### src/rtl/gen_break_mc_if.sv
// Signal bundle between the encore core/MMIO fabric and gen_break_mc.
// The master drives the requests, and the slave (the break generator) drives the halt/status outputs.
interface gen_break_mc_if #(
    parameter int unsigned NUM_CH    = 4,
    parameter int unsigned TIMEOUT_W = 16
);
    localparam int unsigned CH_W = (NUM_CH > 1) ? $clog2(NUM_CH) : 1;

    logic                 irq2;
    logic                 irq2_full;
    logic                 wenable;
    logic                 isMMIO;
    logic [NUM_CH-1:0]    sync_valid;
    logic [NUM_CH-1:0]    turn2run;
    logic [TIMEOUT_W-1:0] timeout_limit;
    logic                 break_encore;
    logic                 irq_mmio;
    logic [CH_W-1:0]      active_ch;
    logic [NUM_CH-1:0]    pending;
    logic                 timeout_err;
    logic [2:0]           debug_state;

    modport master (
        output irq2, irq2_full, wenable, isMMIO, sync_valid, turn2run, timeout_limit,
        input  break_encore, irq_mmio, active_ch, pending, timeout_err, debug_state
    );

    modport slave (
        input  irq2, irq2_full, wenable, isMMIO, sync_valid, turn2run, timeout_limit,
        output break_encore, irq_mmio, active_ch, pending, timeout_err, debug_state
    );
endinterface

### src/rtl/gen_break_mc.sv
// Multi-channel break generator: irq2, irq2_full and a round-robin MMIO stall drive break_encore.
// Optional stall watchdog is compiled in with GEN_BREAK_TIMEOUT_EN.
module gen_break_mc #(
    parameter int unsigned NUM_CH      = 4,
    parameter int unsigned SYNC_STAGES = 2,
    parameter int unsigned TIMEOUT_W   = 16
) (
    input logic          clk,
    input logic          resetn,
    gen_break_mc_if.slave bus
);
    localparam int unsigned CH_W = (NUM_CH > 1) ? $clog2(NUM_CH) : 1;

    typedef enum logic [2:0] {
        StInit  = 3'd0,
        StArm   = 3'd1,
        StStall = 3'd2,
        StAbort = 3'd3
    } state_e;

    state_e            state_q;
    logic              irq_mmio_q;
    logic [CH_W-1:0]   active_ch_q;
    logic [CH_W-1:0]   rr_ptr_q;
    logic [NUM_CH-1:0] pending_q;

    logic [SYNC_STAGES-1:0] irq2_sync_q;
    logic [NUM_CH-1:0]      t2r_sync_q [SYNC_STAGES];
    logic                   irq2_s;
    logic [NUM_CH-1:0]      turn2run_s;

    always_ff @(posedge clk) begin
        if (!resetn) begin
            irq2_sync_q <= '0;
            for (int i = 0; i < SYNC_STAGES; i++) t2r_sync_q[i] <= '0;
        end else begin
            irq2_sync_q[0] <= bus.irq2;
            t2r_sync_q[0]  <= bus.turn2run;
            for (int i = 1; i < SYNC_STAGES; i++) begin
                irq2_sync_q[i] <= irq2_sync_q[i-1];
                t2r_sync_q[i]  <= t2r_sync_q[i-1];
            end
        end
    end

    assign irq2_s     = irq2_sync_q[SYNC_STAGES-1];
    assign turn2run_s = t2r_sync_q[SYNC_STAGES-1];

    logic [NUM_CH-1:0] req;
    logic              grant_valid;
    logic [CH_W-1:0]   grant_idx;
    logic              grant_fire;
    logic [NUM_CH-1:0] grant_mask;
    logic [CH_W-1:0]   rr_next;

    assign req = pending_q | bus.sync_valid;

    // First requester at or above rr_ptr, wrapping to channel 0.
    always_comb begin
        int unsigned j;
        j           = 0;
        grant_valid = 1'b0;
        grant_idx   = '0;
        for (int unsigned k = 0; k < NUM_CH; k++) begin
            j = k + 32'(rr_ptr_q);
            if (j >= NUM_CH) j = j - NUM_CH;
            if (!grant_valid && req[j]) begin
                grant_valid = 1'b1;
                grant_idx   = CH_W'(j);
            end
        end
    end

    assign grant_fire = (state_q == StArm) && grant_valid;
    assign grant_mask = grant_fire ? (NUM_CH'(1) << grant_idx) : '0;
    assign rr_next    = (grant_idx == CH_W'(NUM_CH - 1)) ? '0 : grant_idx + 1'b1;

`ifdef GEN_BREAK_TIMEOUT_EN
    logic [TIMEOUT_W-1:0] cnt_q;
    logic                 timeout_err_q;
    logic                 timeout_hit;

    assign timeout_hit = (bus.timeout_limit != '0) && (cnt_q == bus.timeout_limit - 1'b1);
`endif

    always_ff @(posedge clk) begin
        if (!resetn) begin
            state_q     <= StInit;
            irq_mmio_q  <= 1'b0;
            active_ch_q <= '0;
            rr_ptr_q    <= '0;
            pending_q   <= '0;
`ifdef GEN_BREAK_TIMEOUT_EN
            cnt_q         <= '0;
            timeout_err_q <= 1'b0;
`endif
        end else begin
            pending_q <= req & ~grant_mask;
`ifdef GEN_BREAK_TIMEOUT_EN
            timeout_err_q <= 1'b0;
`endif
            case (state_q)
                StInit: begin
                    irq_mmio_q <= 1'b0;
                    state_q    <= StArm;
                end
                StArm: begin
                    if (grant_valid) begin
                        active_ch_q <= grant_idx;
                        rr_ptr_q    <= rr_next;
                        irq_mmio_q  <= 1'b1;
                        state_q     <= StStall;
`ifdef GEN_BREAK_TIMEOUT_EN
                        cnt_q <= '0;
`endif
                    end
                end
                StStall: begin
                    // Resume takes priority over a coincident watchdog expiry.
                    if (turn2run_s[active_ch_q]) begin
                        irq_mmio_q <= 1'b0;
                        state_q    <= StInit;
`ifdef GEN_BREAK_TIMEOUT_EN
                    end else if (timeout_hit) begin
                        timeout_err_q <= 1'b1;
                        state_q       <= StAbort;
                    end else if (cnt_q != '1) begin
                        cnt_q <= cnt_q + 1'b1;
`endif
                    end
                end
`ifdef GEN_BREAK_TIMEOUT_EN
                StAbort: begin
                    irq_mmio_q <= 1'b0;
                    state_q    <= StInit;
                end
`endif
                default: begin
                    irq_mmio_q <= 1'b0;
                    state_q    <= StInit;
                end
            endcase
        end
    end

    assign bus.break_encore = (irq2_s & ~(bus.isMMIO & bus.wenable)) | bus.irq2_full | irq_mmio_q;
    assign bus.irq_mmio     = irq_mmio_q;
    assign bus.active_ch    = active_ch_q;
    assign bus.pending      = pending_q;
    assign bus.debug_state  = state_q;
`ifdef GEN_BREAK_TIMEOUT_EN
    assign bus.timeout_err  = timeout_err_q;
`else
    assign bus.timeout_err  = 1'b0;
`endif
endmodule

### src/flat_wrapper.sv
// flat-port wrapper written by rule: the top's interface ports become plain ports
module gen_break_mc_flat 
#(
    parameter int unsigned NUM_CH      = 4,
    parameter int unsigned SYNC_STAGES = 2,
    parameter int unsigned TIMEOUT_W   = 16
)
  (clk, resetn, bus_irq2, bus_irq2_full, bus_wenable, bus_isMMIO, bus_sync_valid, bus_turn2run, bus_timeout_limit, bus_break_encore, bus_irq_mmio, bus_active_ch, bus_pending, bus_timeout_err, bus_debug_state);
  gen_break_mc_if #(.NUM_CH(NUM_CH), .TIMEOUT_W(TIMEOUT_W)) bus_i ();
  input logic clk;
  input logic resetn;
  input wire logic [$bits(bus_i.irq2)-1:0] bus_irq2;
  input wire logic [$bits(bus_i.irq2_full)-1:0] bus_irq2_full;
  input wire logic [$bits(bus_i.wenable)-1:0] bus_wenable;
  input wire logic [$bits(bus_i.isMMIO)-1:0] bus_isMMIO;
  input wire logic [$bits(bus_i.sync_valid)-1:0] bus_sync_valid;
  input wire logic [$bits(bus_i.turn2run)-1:0] bus_turn2run;
  input wire logic [$bits(bus_i.timeout_limit)-1:0] bus_timeout_limit;
  output wire logic [$bits(bus_i.break_encore)-1:0] bus_break_encore;
  output wire logic [$bits(bus_i.irq_mmio)-1:0] bus_irq_mmio;
  output wire logic [$bits(bus_i.active_ch)-1:0] bus_active_ch;
  output wire logic [$bits(bus_i.pending)-1:0] bus_pending;
  output wire logic [$bits(bus_i.timeout_err)-1:0] bus_timeout_err;
  output wire logic [$bits(bus_i.debug_state)-1:0] bus_debug_state;
  assign bus_i.irq2 = bus_irq2;
  assign bus_i.irq2_full = bus_irq2_full;
  assign bus_i.wenable = bus_wenable;
  assign bus_i.isMMIO = bus_isMMIO;
  assign bus_i.sync_valid = bus_sync_valid;
  assign bus_i.turn2run = bus_turn2run;
  assign bus_i.timeout_limit = bus_timeout_limit;
  assign bus_break_encore = bus_i.break_encore;
  assign bus_irq_mmio = bus_i.irq_mmio;
  assign bus_active_ch = bus_i.active_ch;
  assign bus_pending = bus_i.pending;
  assign bus_timeout_err = bus_i.timeout_err;
  assign bus_debug_state = bus_i.debug_state;
  gen_break_mc #(.NUM_CH(NUM_CH), .SYNC_STAGES(SYNC_STAGES), .TIMEOUT_W(TIMEOUT_W)) u_core (.clk(clk), .resetn(resetn), .bus(bus_i));
endmodule
### config.mk
export PLATFORM = ihp-sg13g2
export DESIGN_NAME = gen_break_mc_flat
export DESIGN_NICKNAME = d
export VERILOG_FILES = /design/src/rtl/gen_break_mc_if.sv /design/src/rtl/gen_break_mc.sv /design/src/flat_wrapper.sv
export SDC_FILE = /design/constraint.sdc
export NUM_CORES = 1
export LEC_CHECK = 0
export ABC_CLOCK_PERIOD_IN_PS = 1500
export BUFFER_PORTS_ARGS = -buffer_cell sg13g2_buf_2
export CORE_AREA = 18 18 81 84
export DETAILED_ROUTE_END_ITERATION = 8
export DIE_AREA = 0 0 99 102
export GPL_ROUTABILITY_DRIVEN = 1
export GPL_TIMING_DRIVEN = 1
export MAX_ROUTING_LAYER = Metal4
export PLACE_DENSITY = 0.75
export SETUP_SLACK_MARGIN = 0.5
export SYNTH_ARGS = -nofsm -noshare
export SYNTH_HDL_FRONTEND = slang
export SYNTH_SLANG_ARGS = --single-unit
### constraint.sdc
create_clock -name clk -period 1.5 [get_ports clk]
set_clock_uncertainty 0.2 [all_clocks]
set_input_delay 0.3 -clock clk [delete_from_list [all_inputs] [get_ports clk]]
set_output_delay 0.3 -clock clk [all_outputs]
set_load 0.005 [all_outputs]
-- Word-level counts from Yosys, hierarchy flattened
Memory sizes are Yosys's and may differ from the RTL's.
Cells that the tools add are included.
- add/subtract/negate cells: 8
- order comparisons: 9
- equal/unequal tests: 5
- shift operators: 1
- muxes and demuxes: 34
- bitwise operators: 10
- reduce and logical (&&, ||, !) cells: 10
- operators with widths (cell ; count):
    less-than comparator 32 x 3 -> 1 bit, second input constant ; 4
    two-way mux 32 bit ; 4
    greater-or-equal comparator 32 x 3 -> 1 bit, second input constant ; 3
    subtractor 32 x 3 -> 32 bit, second input constant ; 3
    two-way mux 1 bit ; 13
    two-way mux 4 bit ; 3
    binary-select mux 1 bit (select 2 bit) ; 5
    two-way mux 2 bit ; 5
    case mux 3 bit (3 select lines) ; 1
    adder 2 x 2 -> 3 bit, first input constant ; 2
    two-way mux 3 bit ; 2
    bitwise AND 4 bit ; 1
    logical AND 1 bit ; 4
    != test 2 x 1 -> 1 bit, second input constant ; 2
    NOT 4 bit ; 1
    bitwise OR 1 bit ; 4
    bitwise OR 4 bit ; 1
    AND reduction 2 bit ; 2
    left shift 1 x 2 -> 4 bit, first input constant ; 1
    subtractor 2 x 3 -> 4 bit, second input constant ; 1
    adder 1 x 2 -> 3 bit, first input constant ; 1
    == test 3 x 1 -> 1 bit, second input constant ; 1
    == test 3 x 2 -> 1 bit, second input constant ; 1
    greater-or-equal comparator 2 x 3 -> 1 bit, second input constant ; 1
    other kinds (8) ; 11
- flip-flop bits (word level): 14
- memory bits (writable): 8
- bits of input ports: 30
- output and inout port bits: 12
- logic and storage cells: 84
- memories kept: 1
- memory list (name ; depth ; bits a word ; rd ports ; clocked after Yosys merged registers in ; write ports ; RTL line ; RTL):
    u_core.t2r_sync_q ; 2 ; 4 ; 2 ; 0 ; 2 ; gen_break_mc.sv:28 ; logic [NUM_CH-1:0] t2r_sync_q [SYNC_STAGES];

-- Longest topological paths before layout
Gate-level depths: netlist (run 1).
- depth after elaboration: 18
- depth in mapped cells: 6

-- Least setup slack after synthesis (run 1)
OpenSTA, ideal clock, no wires.
- path type: input to register
- start: in bus_sync_valid[0]
- end: reg u_core.rr_ptr_q[1]
- arrival: 922 ps
- path slack: 255 ps
- stages: 5
- path buffers: 0
- path through: o21ai_1 -> a21o_1 -> nand4_1 -> xor2_1 -> a21oi_1
- word-level cells in the longest chain between the ends: 15
- ends and longest elaborated chain (element ; RTL line ; RTL):
    from (decl) ; flat_wrapper.sv:16 ; input wire logic [$bits(bus_i.sync_valid)-1:0] bus_sync_valid;
    bitwise OR 4 bit (*) ; gen_break_mc.sv:56 ; assign req = pending_q | bus.sync_valid;
    binary-select mux 1 bit (select 2 bit) ; gen_break_mc.sv:67 ; if (!grant_valid && req[j]) begin
    two-way mux 1 bit (not written as such) ; gen_break_mc.sv:67 ;
    two-way mux 1 bit ; gen_break_mc.sv:67 ;
    zero test 1 bit ; gen_break_mc.sv:67 ;
    logical AND 1 bit ; gen_break_mc.sv:67 ;
    two-way mux 1 bit ; gen_break_mc.sv:67 ;
    zero test 1 bit ; gen_break_mc.sv:67 ;
    logical AND 1 bit ; gen_break_mc.sv:67 ;
    two-way mux 1 bit ; gen_break_mc.sv:67 ;
    zero test 1 bit ; gen_break_mc.sv:67 ;
    logical AND 1 bit ; gen_break_mc.sv:67 ;
    two-way mux 2 bit ; gen_break_mc.sv:67 ;
    adder 2 x 1 -> 2 bit or == test 2 bit (tied branches) ; gen_break_mc.sv:76 ; assign rr_next = (grant_idx == CH_W'(NUM_CH - 1)) ? '0 : grant_idx + 1'b1;
    two-way mux 2 bit ; gen_break_mc.sv:76 ;
    to (signal assigned) ; gen_break_mc.sv:110 ; rr_ptr_q <= rr_next;
    to (decl) ; gen_break_mc.sv:24 ; logic [CH_W-1:0] rr_ptr_q;
Mark *: on every way between the ends. The rest lies on a longest branch, timed or not. The select of a mux whose other input is x is not followed.
A chain may end at the register's enable or synchronous reset.

-- Worst setup path after layout (run 1)
- start: reg u_core.pending_q[0] (netlist: u_core.bus.pending[0])
- end: reg u_core.active_ch_q[1] (netlist: u_core.bus.active_ch[1])
- word-level cells in the longest chain between the ends: 14
- ends and longest elaborated chain (element ; RTL line ; RTL):
    from (decl) ; gen_break_mc.sv:25 ; logic [NUM_CH-1:0] pending_q;
    from (signal assigned) ; gen_break_mc.sv:98 ; pending_q <= req & ~grant_mask;
    bitwise OR 4 bit (*) ; gen_break_mc.sv:56 ;
    binary-select mux 1 bit (select 2 bit) ; gen_break_mc.sv:67 ;
    two-way mux 1 bit (not written as such) ; gen_break_mc.sv:67 ;
    two-way mux 1 bit ; gen_break_mc.sv:67 ;
    zero test 1 bit ; gen_break_mc.sv:67 ;
    logical AND 1 bit ; gen_break_mc.sv:67 ;
    two-way mux 1 bit ; gen_break_mc.sv:67 ;
    zero test 1 bit ; gen_break_mc.sv:67 ;
    logical AND 1 bit ; gen_break_mc.sv:67 ;
    two-way mux 1 bit ; gen_break_mc.sv:67 ;
    zero test 1 bit ; gen_break_mc.sv:67 ;
    logical AND 1 bit ; gen_break_mc.sv:67 ;
    two-way mux 1 bit ; gen_break_mc.sv:67 ;
    AND reduction 2 bit (no source line) ; n/a ;
    to (signal assigned) ; gen_break_mc.sv:109 ; active_ch_q <= grant_idx;
    to (decl) ; gen_break_mc.sv:23 ; logic [CH_W-1:0] active_ch_q;
Marked as above.

==> metrics.txt, run 1 <==
Switching Fraction 19.1%; synthesized area 1630 um2; reg-to-reg slack, setup 250 ps; Max Freq 800 MHz; Inst Count DP 132; sequential share of the synthesized area 60.1%; pin count of the biggest net entering global routing 9; critical path capture point type flip-flop; top post-synthesis cells by area dfrbpq_1 60%, and2_1 6.7%, a21oi_1 5.0%, o21ai_1 3.3%, inv_1 2.7%; Vias 795; Final WS setup 251 ps; first-pass GRT wire length 4.92 mm; Metal4 wire length 56 um; Routed WL per cell 20.8 um; nets 188; Post-Syn Area per Cell 17.7 um2; Max Root-Sink Buffers 2; pwr dens 507 nW/um2; DRC 0; RSZ-0062 raised after global routing yes; Main synth FF type dfrbpq_1; Logic pwr share 18.5%; Yosys warning total 1; slew margin rel. 93.9%; Slew Viols, Final 0; crit start category flip-flop; fin crit period 1250 ps; top-area cell type share of the netlist area 60.1%; register share of total power 67.1%; Synth cell types 22; most common cell in the netlist dfrbpq_1; Post-DP HPWL 2.17 mm; H-tree depth 2; GPL Wtd Cong 0.583; TritonRoute pass-1 iters 4; max-fanout violation count 0; Place WS 50.6 ps; crit path DAT 1120 ps; commonest cells in the netlist 20 x dfrbpq_1, 12 x and2_1, 9 x a21oi_1; core area 4010 um2; Setup Total Neg Slack 0 ps; DRT Metal2 WL 1.99 mm; CTS sink count 20; worst skew pair latency 190 ps; CP required 1370 ps; Hold WC Path Type input pin to flip-flop; Routed WL 3.25 mm; Yosys top cell by area dfrbpq_1; Slew @ Worst Pin 152 ps; vias in the first global route 775; Synth Register Bits 20; final setup vio count 0; Clock power frac 14.5%; Routed Antenna Nets 0; worst vdd ir 2100 uV; Antenna Cells 0; Starting Density 40.7%; Max-cap violations 0; Critical R2R Launch u_core.bus.pending[0]; Starting DRT DRC Count 81; Die X 99 um; Reg2Reg Depth 8; Worst Hold End u_core.t2r_sync_q[0][2]; status finished, final reports clean; Num CTS Buffers 5; clk root buf buf_2; crit path kind flip-flop to flip-flop; Site Rows 17; Layout area overhead 42.0%; Fin. Hold Viols 0; routed vias/inst 5.10; Die ar. 10100 um2; synthesized instance count 92; Well Taps 0; Internal 950 uW; total global routing track utilization 6.36%; Remaining Overflow, GRT 0; DR WL Metal3 1.20 mm; CP Max Fanout 5; share of post-route cells with drive strength above 1 40.4%; switching power 224 uW; clock-pin transition on the worst setup and hold timing paths 60 ps; worst hold margin 59.8 ps; Hold Path Depth 2; I/O pin count 42; min-delay src bus_turn2run[2]; period utilisation layout 83.3%; TritonCTS clock tree built; count of input and output buffers 23; Die H 102 um; initial antenna violation count 0; reg2reg end u_core.bus.active_ch[1]; final non-filler cell total 156; leakage 0.116 uW
[worst max path at each step]
stage | from | endpoint | slack, ps | depth (start not counted)
2_1_floorplan | bus_sync_valid[0] | u_core.rr_ptr_q[1] | 280 | 5
3_3_place_gp | bus_sync_valid[0] | u_core.bus.pending[3] | 110 | 6
3_5_place_dp | bus_sync_valid[0] | u_core.bus.pending[2] | 50 | 6
4_1_cts | u_core.bus.pending[0] | u_core.rr_ptr_q[1] | 330 | 6
5_1_grt | u_core.bus.pending[0] | u_core.bus.active_ch[1] | 170 | 8
6_report | u_core.bus.pending[0] | u_core.bus.active_ch[1] | 250 | 8
[critical path, cell delays in order, from the launching register on]
cell,delay [ps]
dfrbpq_2,200
buf_2,80
buf_1,80
nor4_2,130
a21oi_2,100
buf_2,100
nand2_2,70
nand2_1,90
a21oi_2,80
[timing repair]
item / 4_1_cts / 5_1_grt
hold buffers: 0 / 0
endpoints found under the setup margin: 19 / 20
setup buffers: 12 / 7
resized for setup: 20 / 10
pin swaps: 9 / 9
[power by group through the flow]
| stage | Sequential [uW] | Combinational (uW) | Clock [uW] |
|---|---|---|---|
| after floorplan | 791 | 84.0 | 0 |
| after global placement | 793 | 126 | 0 |
| after detailed placement | 795 | 130 | 0 |
| after CTS | 788 | 184 | 178 |
| after global routing | 787 | 237 | 198 |
| final | 787 | 217 | 170 |
[layout by cell type, fill, tap and decap left out, types with 3 or more instances in the layout]
cell	count
buf_2	32
tiehi	20
dfrbpq_1	13
buf_1	12
and2_1	10
inv_1	7
dfrbpq_2	7
o21ai_1	6
a21oi_2	6
nand2_1	4
a21oi_1	3
nand3_1	3
buf_8	3
[sequential cells by signal, indices dropped and copies added (netlist names)]
signal / cells
u_core.rr_ptr_q: 2
u_core.irq2_sync_q: 2
u_core.bus.active_ch: 2
u_core.t2r_sync_q: 8
u_core.bus.debug_state: 2
u_core.bus.pending: 4
[metrics by stage]
| stage | util, % | power [uW] | instance area (um2) |
|---|---|---|---|
| after detailed placement | 49.3 | 925 | 1980 |
| final | 57.8 | 1170 | 2320 |
| after floorplan | - | 875 | 1790 |
| after global placement | 49.3 | 919 | 1980 |
| after global routing | 57.8 | 1220 | 2320 |
| after CTS | 55.5 | 1150 | 2230 |
[cell families (layout without fill, tap and decap cells)]
| logic type | after synthesis | count (layout) | share of synthesized area (%) |
|---|---|---|---|
| compound gates | 17 | 17 | 9.79 |
| xor+xnor | 1 | 1 | 0.890 |
| buf+inv | 13 | 57 | 5.01 |
| flops | 20 | 20 | 60.1 |
| mux | 1 | 1 | 2.34 |
| other cells | 2 | 22 | 0.890 |
| simple gates | 38 | 38 | 21.0 |
[final cells by class]
class,count,area [um2]
clock buffer,5,45.4
fill,234,1690
inverter,8,45.4
multi-input combinational,57,642
sequential,20,992
tie,22,160
timing repair buffer,44,432
[per-layer routing]
metal | global-route usage, % | vias to the layer above | part of all wire, %
Metal1 | - | 425 | -
Metal2 | 13.1 | 349 | 61
Metal3 | 6.09 | 21 | 37
Metal4 | 0 | 0 | 1.7
Metal5 | - | - | 0
Power figures use the tool's default switching activity.
==> inputs of run 2 (changes only) <==
Settings changed: ABC_AREA from default to 1, ABC_CLOCK_PERIOD_IN_PS 1500 to 1280, CORE_AREA 18 18 81 84 to default, CORE_UTILIZATION from default to 51, DIE_AREA 0 0 99 102 to default, PLACE_DENSITY 0.75 to 0.85.
Clock period 1.5 ns to 1.28 ns, I/O delays scaled along.
==> run 2 against run 1 <==
Die area down 4.2%; cell count up 53%; register-to-register slack worse by 410 ps; wire length up 25%; sequential cell count unchanged; non-clock buffer count up 20; the run now ends with setup timing unresolved; largest power group unchanged; sequential power up 21%; clock power up 39%.
==> metrics.txt, run 2 <==
Post-DP HPWL 2.92 mm (+34%); reg2reg end u_core.bus.pending[3]; Max-cap violations 0 (unchanged); Max Freq 697 MHz (-13%); final core occ 75.5% (+18 points); CTS sink count 20 (unchanged); I/O pin count 42 (unchanged); total power 1720 uW (+47%); Die H 98.4 um (-3.6%); fin crit period 1440 ps (+186 ps); pwr dens 599 nW/um2 (+18%); Site Rows 16 (-1); first-pass GRT wire length 5.92 mm (+20%); synthesized area 2050 um2 (+25%); crit path DAT 1300 ps (+180 ps); Most flops, register u_core.t2r_sync_q; Die X 98.4 um (-0.66%); TritonRoute pass-1 iters 4 (unchanged); Max Root-Sink Buffers 2 (unchanged); Fin. Hold Viols 0 (unchanged); worst skew pair latency 190 ps (about the same); Worst Hold End u_core.t2r_sync_q[0][0]; Main synth FF type dfrbpq_1; Starting DRT DRC Count 114 (+41%); status finished, violations left; top-area cell type share of the netlist area 47.9% (-12 points); Metal4 wire length 181 um (+220%); Well Taps 0 (unchanged); sequential share of the synthesized area 47.9% (-12 points); period utilisation layout 112% (+29 points); min-delay src bus_turn2run[0]; vias in the first global route 1034 (+33%); Remaining Overflow, GRT 0 (unchanged); CP required 1150 ps (-220 ps); Largest register FFs 8 (unchanged); DRC 0 (unchanged); top post-synthesis cells by area dfrbpq_1 48%, nand2_1 15%, nor2_1 7.1%, inv_1 5.3%, nand3_1 4.4%; Synth cell types 22 (unchanged); Routed WL 4.06 mm (+25%); Synth Register Bits 20 (unchanged); RSZ-0062 raised after global routing yes; leading cell types in the layout, fill and taps excluded 38 x buf_1, 32 x buf_2, 27 x nand2_1; Hold WC Path Type input pin to flip-flop; GPL Wtd Cong 0.585 (+0.43%); Slew @ Worst Pin 193 ps (+40.5 ps); Hold Path Depth 3 (+1); clk root buf buf_2; Final WS setup -155 ps (-406 ps); crit start category flip-flop; Top Metal Used Metal4; slew margin rel. 92.3% (-1.6 points); Routed WL per cell 17.0 um (-18%); Antenna Cells 0 (unchanged); synthesized instance count 152 (+65%); pin count of the biggest net entering global routing 9 (unchanged); Area after DPL 2490 um2 (+26%); Vias 1153 (+45%); failing checks setup timing; commonest cells in the netlist 41 x nand2_1, 20 x dfrbpq_1, 20 x inv_1, 20 x nor2_1, 10 x nand3_1; Slew Viols, Final 0 (unchanged); DR WL Metal3 1.58 mm (+31%); Num CTS Buffers 5 (unchanged); DRT Metal2 WL 2.31 mm (+16%); Layout area overhead 40.3%; CP Max Fanout 5 (unchanged); count of input and output buffers 23 (unchanged); crit path kind flip-flop to flip-flop; Post-Syn Area per Cell 13.5 um2 (-24%); Reg2Reg Depth 10 (+2); share of post-route cells with drive strength above 1 35.1% (-5.2 points); most common cell after layout, fill and taps aside buf_1; core area 3800 um2 (-5.2%); Post-Layout Inst Area 2870 um2 (+24%); Yosys warning total 1 (unchanged); Setup Total Neg Slack -990 ps (-990 ps); leakage 0.0793 uW (-32%); Die ar. 9670 um2 (-4.2%); initial antenna violation count 0 (unchanged); final setup vio count 10 (+10); TritonCTS clock tree built; clock-pin transition on the worst setup and hold timing paths 60 ps (about the same); Yosys top cell by area dfrbpq_1; H-tree depth 2 (unchanged); routed vias/inst 4.82 (-5.3%); critical path capture point type flip-flop; Routed Antenna Nets 0 (unchanged); reg-to-reg slack, setup -160 ps (-410 ps); nets 268 (+43%); max-fanout violation count 0 (unchanged); Critical R2R Launch u_core.rr_ptr_q[0]; Inst Count DP 207 (+57%); most common cell in the netlist nand2_1; final non-filler cell total 239 (+53%); worst vdd ir 5870 uV (+180%); total global routing track utilization 7.92% (+1.6 points); Starting Density 53.8% (+13 points)
## run 2: cell count changes after synthesis, sizes merged, moves of 3 or more
cell,change
and2,-11
or2,-4
a21oi,-3
nand2b,+3
inv,+14
nand3,+7
nor2,+19
nand2,+40
## run 2: layout make-up
cell class / count / area, um2
inverters: 22 / 131
multi-input cells: 103 / 974
clock buffers: 8 / 67.1
flip-flops and latches: 20 / 994
tie cells: 22 / 160
fillers: 157 / 931
repair buffers: 64 / 546
## run 2: power breakdown
group | internal (uW) | switching [uW]
Clock | 104 | 132
Combinational | 231 | 306
Sequential | 921 | 28.3
## run 2: per-layer routing
| layer | global-route usage [%] | vias to the layer above |
|---|---|---|
| Metal1 | - | 628 |
| Metal2 | 15.3 | 489 |
| Metal3 | 8.01 | 36 |
| Metal4 | 0.415 | 0 |
| Metal5 | - | - |
## run 2: metrics by stage
| step | setup slack [ps] | hold slack [ps] |
|---|---|---|
| floorplan | 11.2 | 36.3 |
| global placement | -137 | 39.0 |
| detailed placement | -196 | 40.7 |
| CTS | -88.3 | -2.87 |
| global route | -256 | -23.4 |
| finish | -155 | 2.98 |
## run 2: how the worst max path moves through the flow
| stage | startpoint | end | depth (start not counted) |
|---|---|---|---|
| after floorplan | u_core.rr_ptr_q[0] | u_core.bus.pending[3] | 10 |
| after global placement | bus_sync_valid[1] | u_core.rr_ptr_q[1] | 14 |
| after detailed placement | bus_sync_valid[1] | u_core.rr_ptr_q[1] | 14 |
| after CTS | u_core.rr_ptr_q[0] | u_core.bus.pending[3] | 9 |
| after global routing | u_core.rr_ptr_q[0] | u_core.bus.pending[3] | 10 |
| final | u_core.rr_ptr_q[0] | u_core.bus.pending[3] | 10 |
## run 2: cells by family after synthesis
logic type,Yosys count,share of synthesized area (%)
buf+inv,27,9.84
flops,20,47.9
simple gates,92,36.4
compound gates,10,4.43
other cells,2,0.709
xor+xnor,1,0.709
## run 2: repair_timing
action                                  in CTS  in global routing
endpoints found under the hold margin        2                  5
gates resized for setup                     15                 18
pin swaps                                    2                  9
setup buffers                                7                 17
endpoints found under the setup margin      20                 24
## run 2: critical path, stage by stage (launching register included)
cell      delay [ps]
dfrbpq_2         220
xnor2_1          160
buf_1            100
buf_1             60
buf_1             70
buf_1             70
nand2_2           40
nand3_1          150
nand3_1           90
nand2_1           80
nor2_1            70
==> inputs of run 3 (changes only) <==
Settings changed: REMOVE_ABC_BUFFERS from default to 1, SKIP_LAST_GASP from default to 1.
==> run 3 against run 2 <==
The flow still finishes with violations (setup timing); combinational power up 30%; critical path depth up 4; clock power down 8.9%; cell area up 7.4%; power up 8.0%; setup slack worse by 130 ps; via count up 20%; maximum frequency down 8.5%; register-to-register slack worse by 130 ps.
==> metrics.txt, run 3 (synthesis gave the netlist of run 2 again) <==
reg-to-reg slack, setup -290 ps (-130 ps); critical path's largest stage delay 260 ps (+40 ps); initial antenna violation count 0 (unchanged); crit path kind flip-flop to flip-flop; Slew Viols, Final 0 (unchanged); failing checks setup timing; RSZ-0062 raised after global routing yes; final non-filler cell total 258 (+7.9%); Max Freq 638 MHz (-8.5%); leading cell types in the layout, fill and taps excluded 56 x buf_1, 29 x buf_2, 25 x nand2_2; count of input and output buffers 23 (unchanged); worst vdd ir 8390 uV (+43%); Die H 98.4 um (unchanged); crit path DAT 1440 ps (+140 ps); Max Root-Sink Buffers 2 (unchanged); slowest cell on the critical path dfrbpq_2; Critical R2R Launch u_core.rr_ptr_q[0]; Layout area overhead 50.7%; Largest register FFs 8 (unchanged); final setup vio count 10 (unchanged); TritonCTS clock tree built; Routed WL per cell 22.1 um (+30%); Reg2Reg Depth 14 (+4); DR WL Metal3 1.93 mm (+22%); Remaining Overflow, GRT 0 (unchanged); Clock power frac 11.5% (-2.2 points); Max-cap violations 0 (unchanged); vias in the first global route 1208 (+17%); Die X 98.4 um (unchanged); worst-path cell chain buf_1 > buf_1 > buf_1 > buf_1 > buf_1 > buf_1 > buf_1 > buf_1 > buf_1 > buf_1 > buf_1 > buf_1 > nand2_1 > a21oi_1; Starting DRT DRC Count 222 (+95%); Inst Count DP 222 (+7.2%); share of post-route cells with drive strength above 1 34.9% (-0.26 points); routed vias/inst 5.36 (+11%); leakage 0.0734 uW (-7.5%); Routed WL 5.69 mm (+40%); Top Metal Used Metal4; DRC 0 (unchanged); Place WS -302 ps (-106 ps); total global routing track utilization 10.2% (+2.3 points); WP buf/inv 12 (+8); cell repeated most along the worst path buf_1; critical path capture point type flip-flop; status finished, violations left; Logic pwr share 37.4% (+6.2 points); Fin. Hold Viols 0 (unchanged); Antenna Cells 0 (unchanged); most common cell after layout, fill and taps aside buf_1; period utilisation layout 123% (+10 points); Post-DP HPWL 3.13 mm (+7.1%); clk root buf buf_2; I/O pin count 42 (unchanged); reg2reg end u_core.rr_ptr_q[0]; Final WS setup -288 ps (-133 ps); crit start category flip-flop; Hold WC Path Type input pin to flip-flop; nets 290 (+8.2%); TritonRoute pass-1 iters 4 (unchanged); Vias 1384 (+20%); Routed Antenna Nets 0 (unchanged); H-tree depth 2 (unchanged); Critical Path Sink u_core.rr_ptr_q[0]; GPL Wtd Cong 0.641 (+9.6%); Internal 1300 uW (+3.7%); Most flops, register u_core.t2r_sync_q; Site Rows 16 (unchanged); crit-path leading delay family buffers and inverters; CP required 1150 ps (about the same); CP Max Fanout 7 (+2); first-pass GRT wire length 7.52 mm (+27%); worst skew pair latency 200 ps (about the same); CP Depth 14 (+4); core area 3800 um2 (unchanged); Slew @ Worst Pin 179 ps (-13.6 ps); pin count of the biggest net entering global routing 9 (unchanged); max-fanout violation count 0 (unchanged); Die ar. 9670 um2 (unchanged); Fillers 130 (-17%); clock-pin transition on the worst setup and hold timing paths 70 ps (about the same); fin crit period 1570 ps (+133 ps); Num CTS Buffers 5 (unchanged); Crit. Startpoint u_core.rr_ptr_q[0]; Well Taps 0 (unchanged); Switching Fraction 30.0% (+2.9 points); Metal4 wire length 696 um (+280%); DRT Metal2 WL 3.06 mm (+33%); Starting Density 53.8% (unchanged); CTS sink count 20 (unchanged); slew margin rel. 92.9% (+0.54 points); switching power 557 uW (+19%); register share of total power 51.1% (-4.0 points); pwr dens 603 nW/um2 (+0.56%)
[run 3: how the worst min path moves through the flow]
stage / startpoint / slack (ps) / cells past startpoint / end
finish: bus_turn2run[0] / 4 / 3 / u_core.t2r_sync_q[0][0]
CTS: bus_turn2run[0] / -0.1 / 3 / u_core.t2r_sync_q[0][0]
global placement: u_core.irq2_sync_q[0] / 40 / 2 / u_core.irq2_sync_q[1]
floorplan: u_core.t2r_sync_q[0][3] / 40 / 2 / u_core.t2r_sync_q[0][7]
detailed placement: u_core.irq2_sync_q[0] / 50 / 2 / u_core.irq2_sync_q[1]
global route: bus_turn2run[0] / -20 / 3 / u_core.t2r_sync_q[0][0]
[run 3: per-stage QoR]
step	power [uW]	TNS [ps]	util (%)	instance area (um2)	hold slack, ps
6_report	1860	-2040	81.1	3080	4.33
5_1_grt	1950	-2850	81.1	3080	-21.8
4_1_cts	1720	-838	76.0	2890	-0.121
3_5_place_dp	1390	-2560	67.6	2570	47.8
3_3_place_gp	1360	-1990	67.6	2570	42.7
2_1_floorplan	1200	-175	-	2120	36.1
[run 3: area by class of cell]
| class | instances | area, um2 | area share [%] |
|---|---|---|---|
| inverter | 22 | 136 | 4.41 |
| sequential | 20 | 992 | 32.2 |
| multi-input combinational | 103 | 994 | 32.2 |
| tie | 22 | 160 | 5.18 |
| timing repair buffer | 86 | 757 | 24.5 |
| clock buffer | 5 | 45.4 | 1.47 |
[run 3: power groups by stage]
stage                     clock network, uW  logic, uW  registers, uW
final                                   215        695            949
after global routing                    245        756            952
after CTS                               216        558            945
after detailed placement                  0        440            954
after global placement                    0        411            952
after floorplan                           0        245            955
[run 3: routing by layer]
layer	vias to the layer above	track usage, %
Metal5	-	-
Metal4	0	0.830
Metal3	91	8.70
Metal2	621	21.7
Metal1	672	-
[run 3: worst reg2reg max path: stages, from the launching register on]
cell	delay [ps]
dfrbpq_2	260
buf_1	100
buf_1	70
buf_1	60
buf_1	70
buf_1	60
buf_1	60
buf_1	70
buf_1	60
buf_1	60
buf_1	60
buf_1	60
buf_1	60
nand2_1	60
a21oi_1	110
[run 3: repair_timing]
item,4_1_cts,5_1_grt
hold endpoints to repair,1,5
setup endpoints to repair,20,20
setup buffers,11,20
pin swaps,14,12
gates resized for setup,40,13
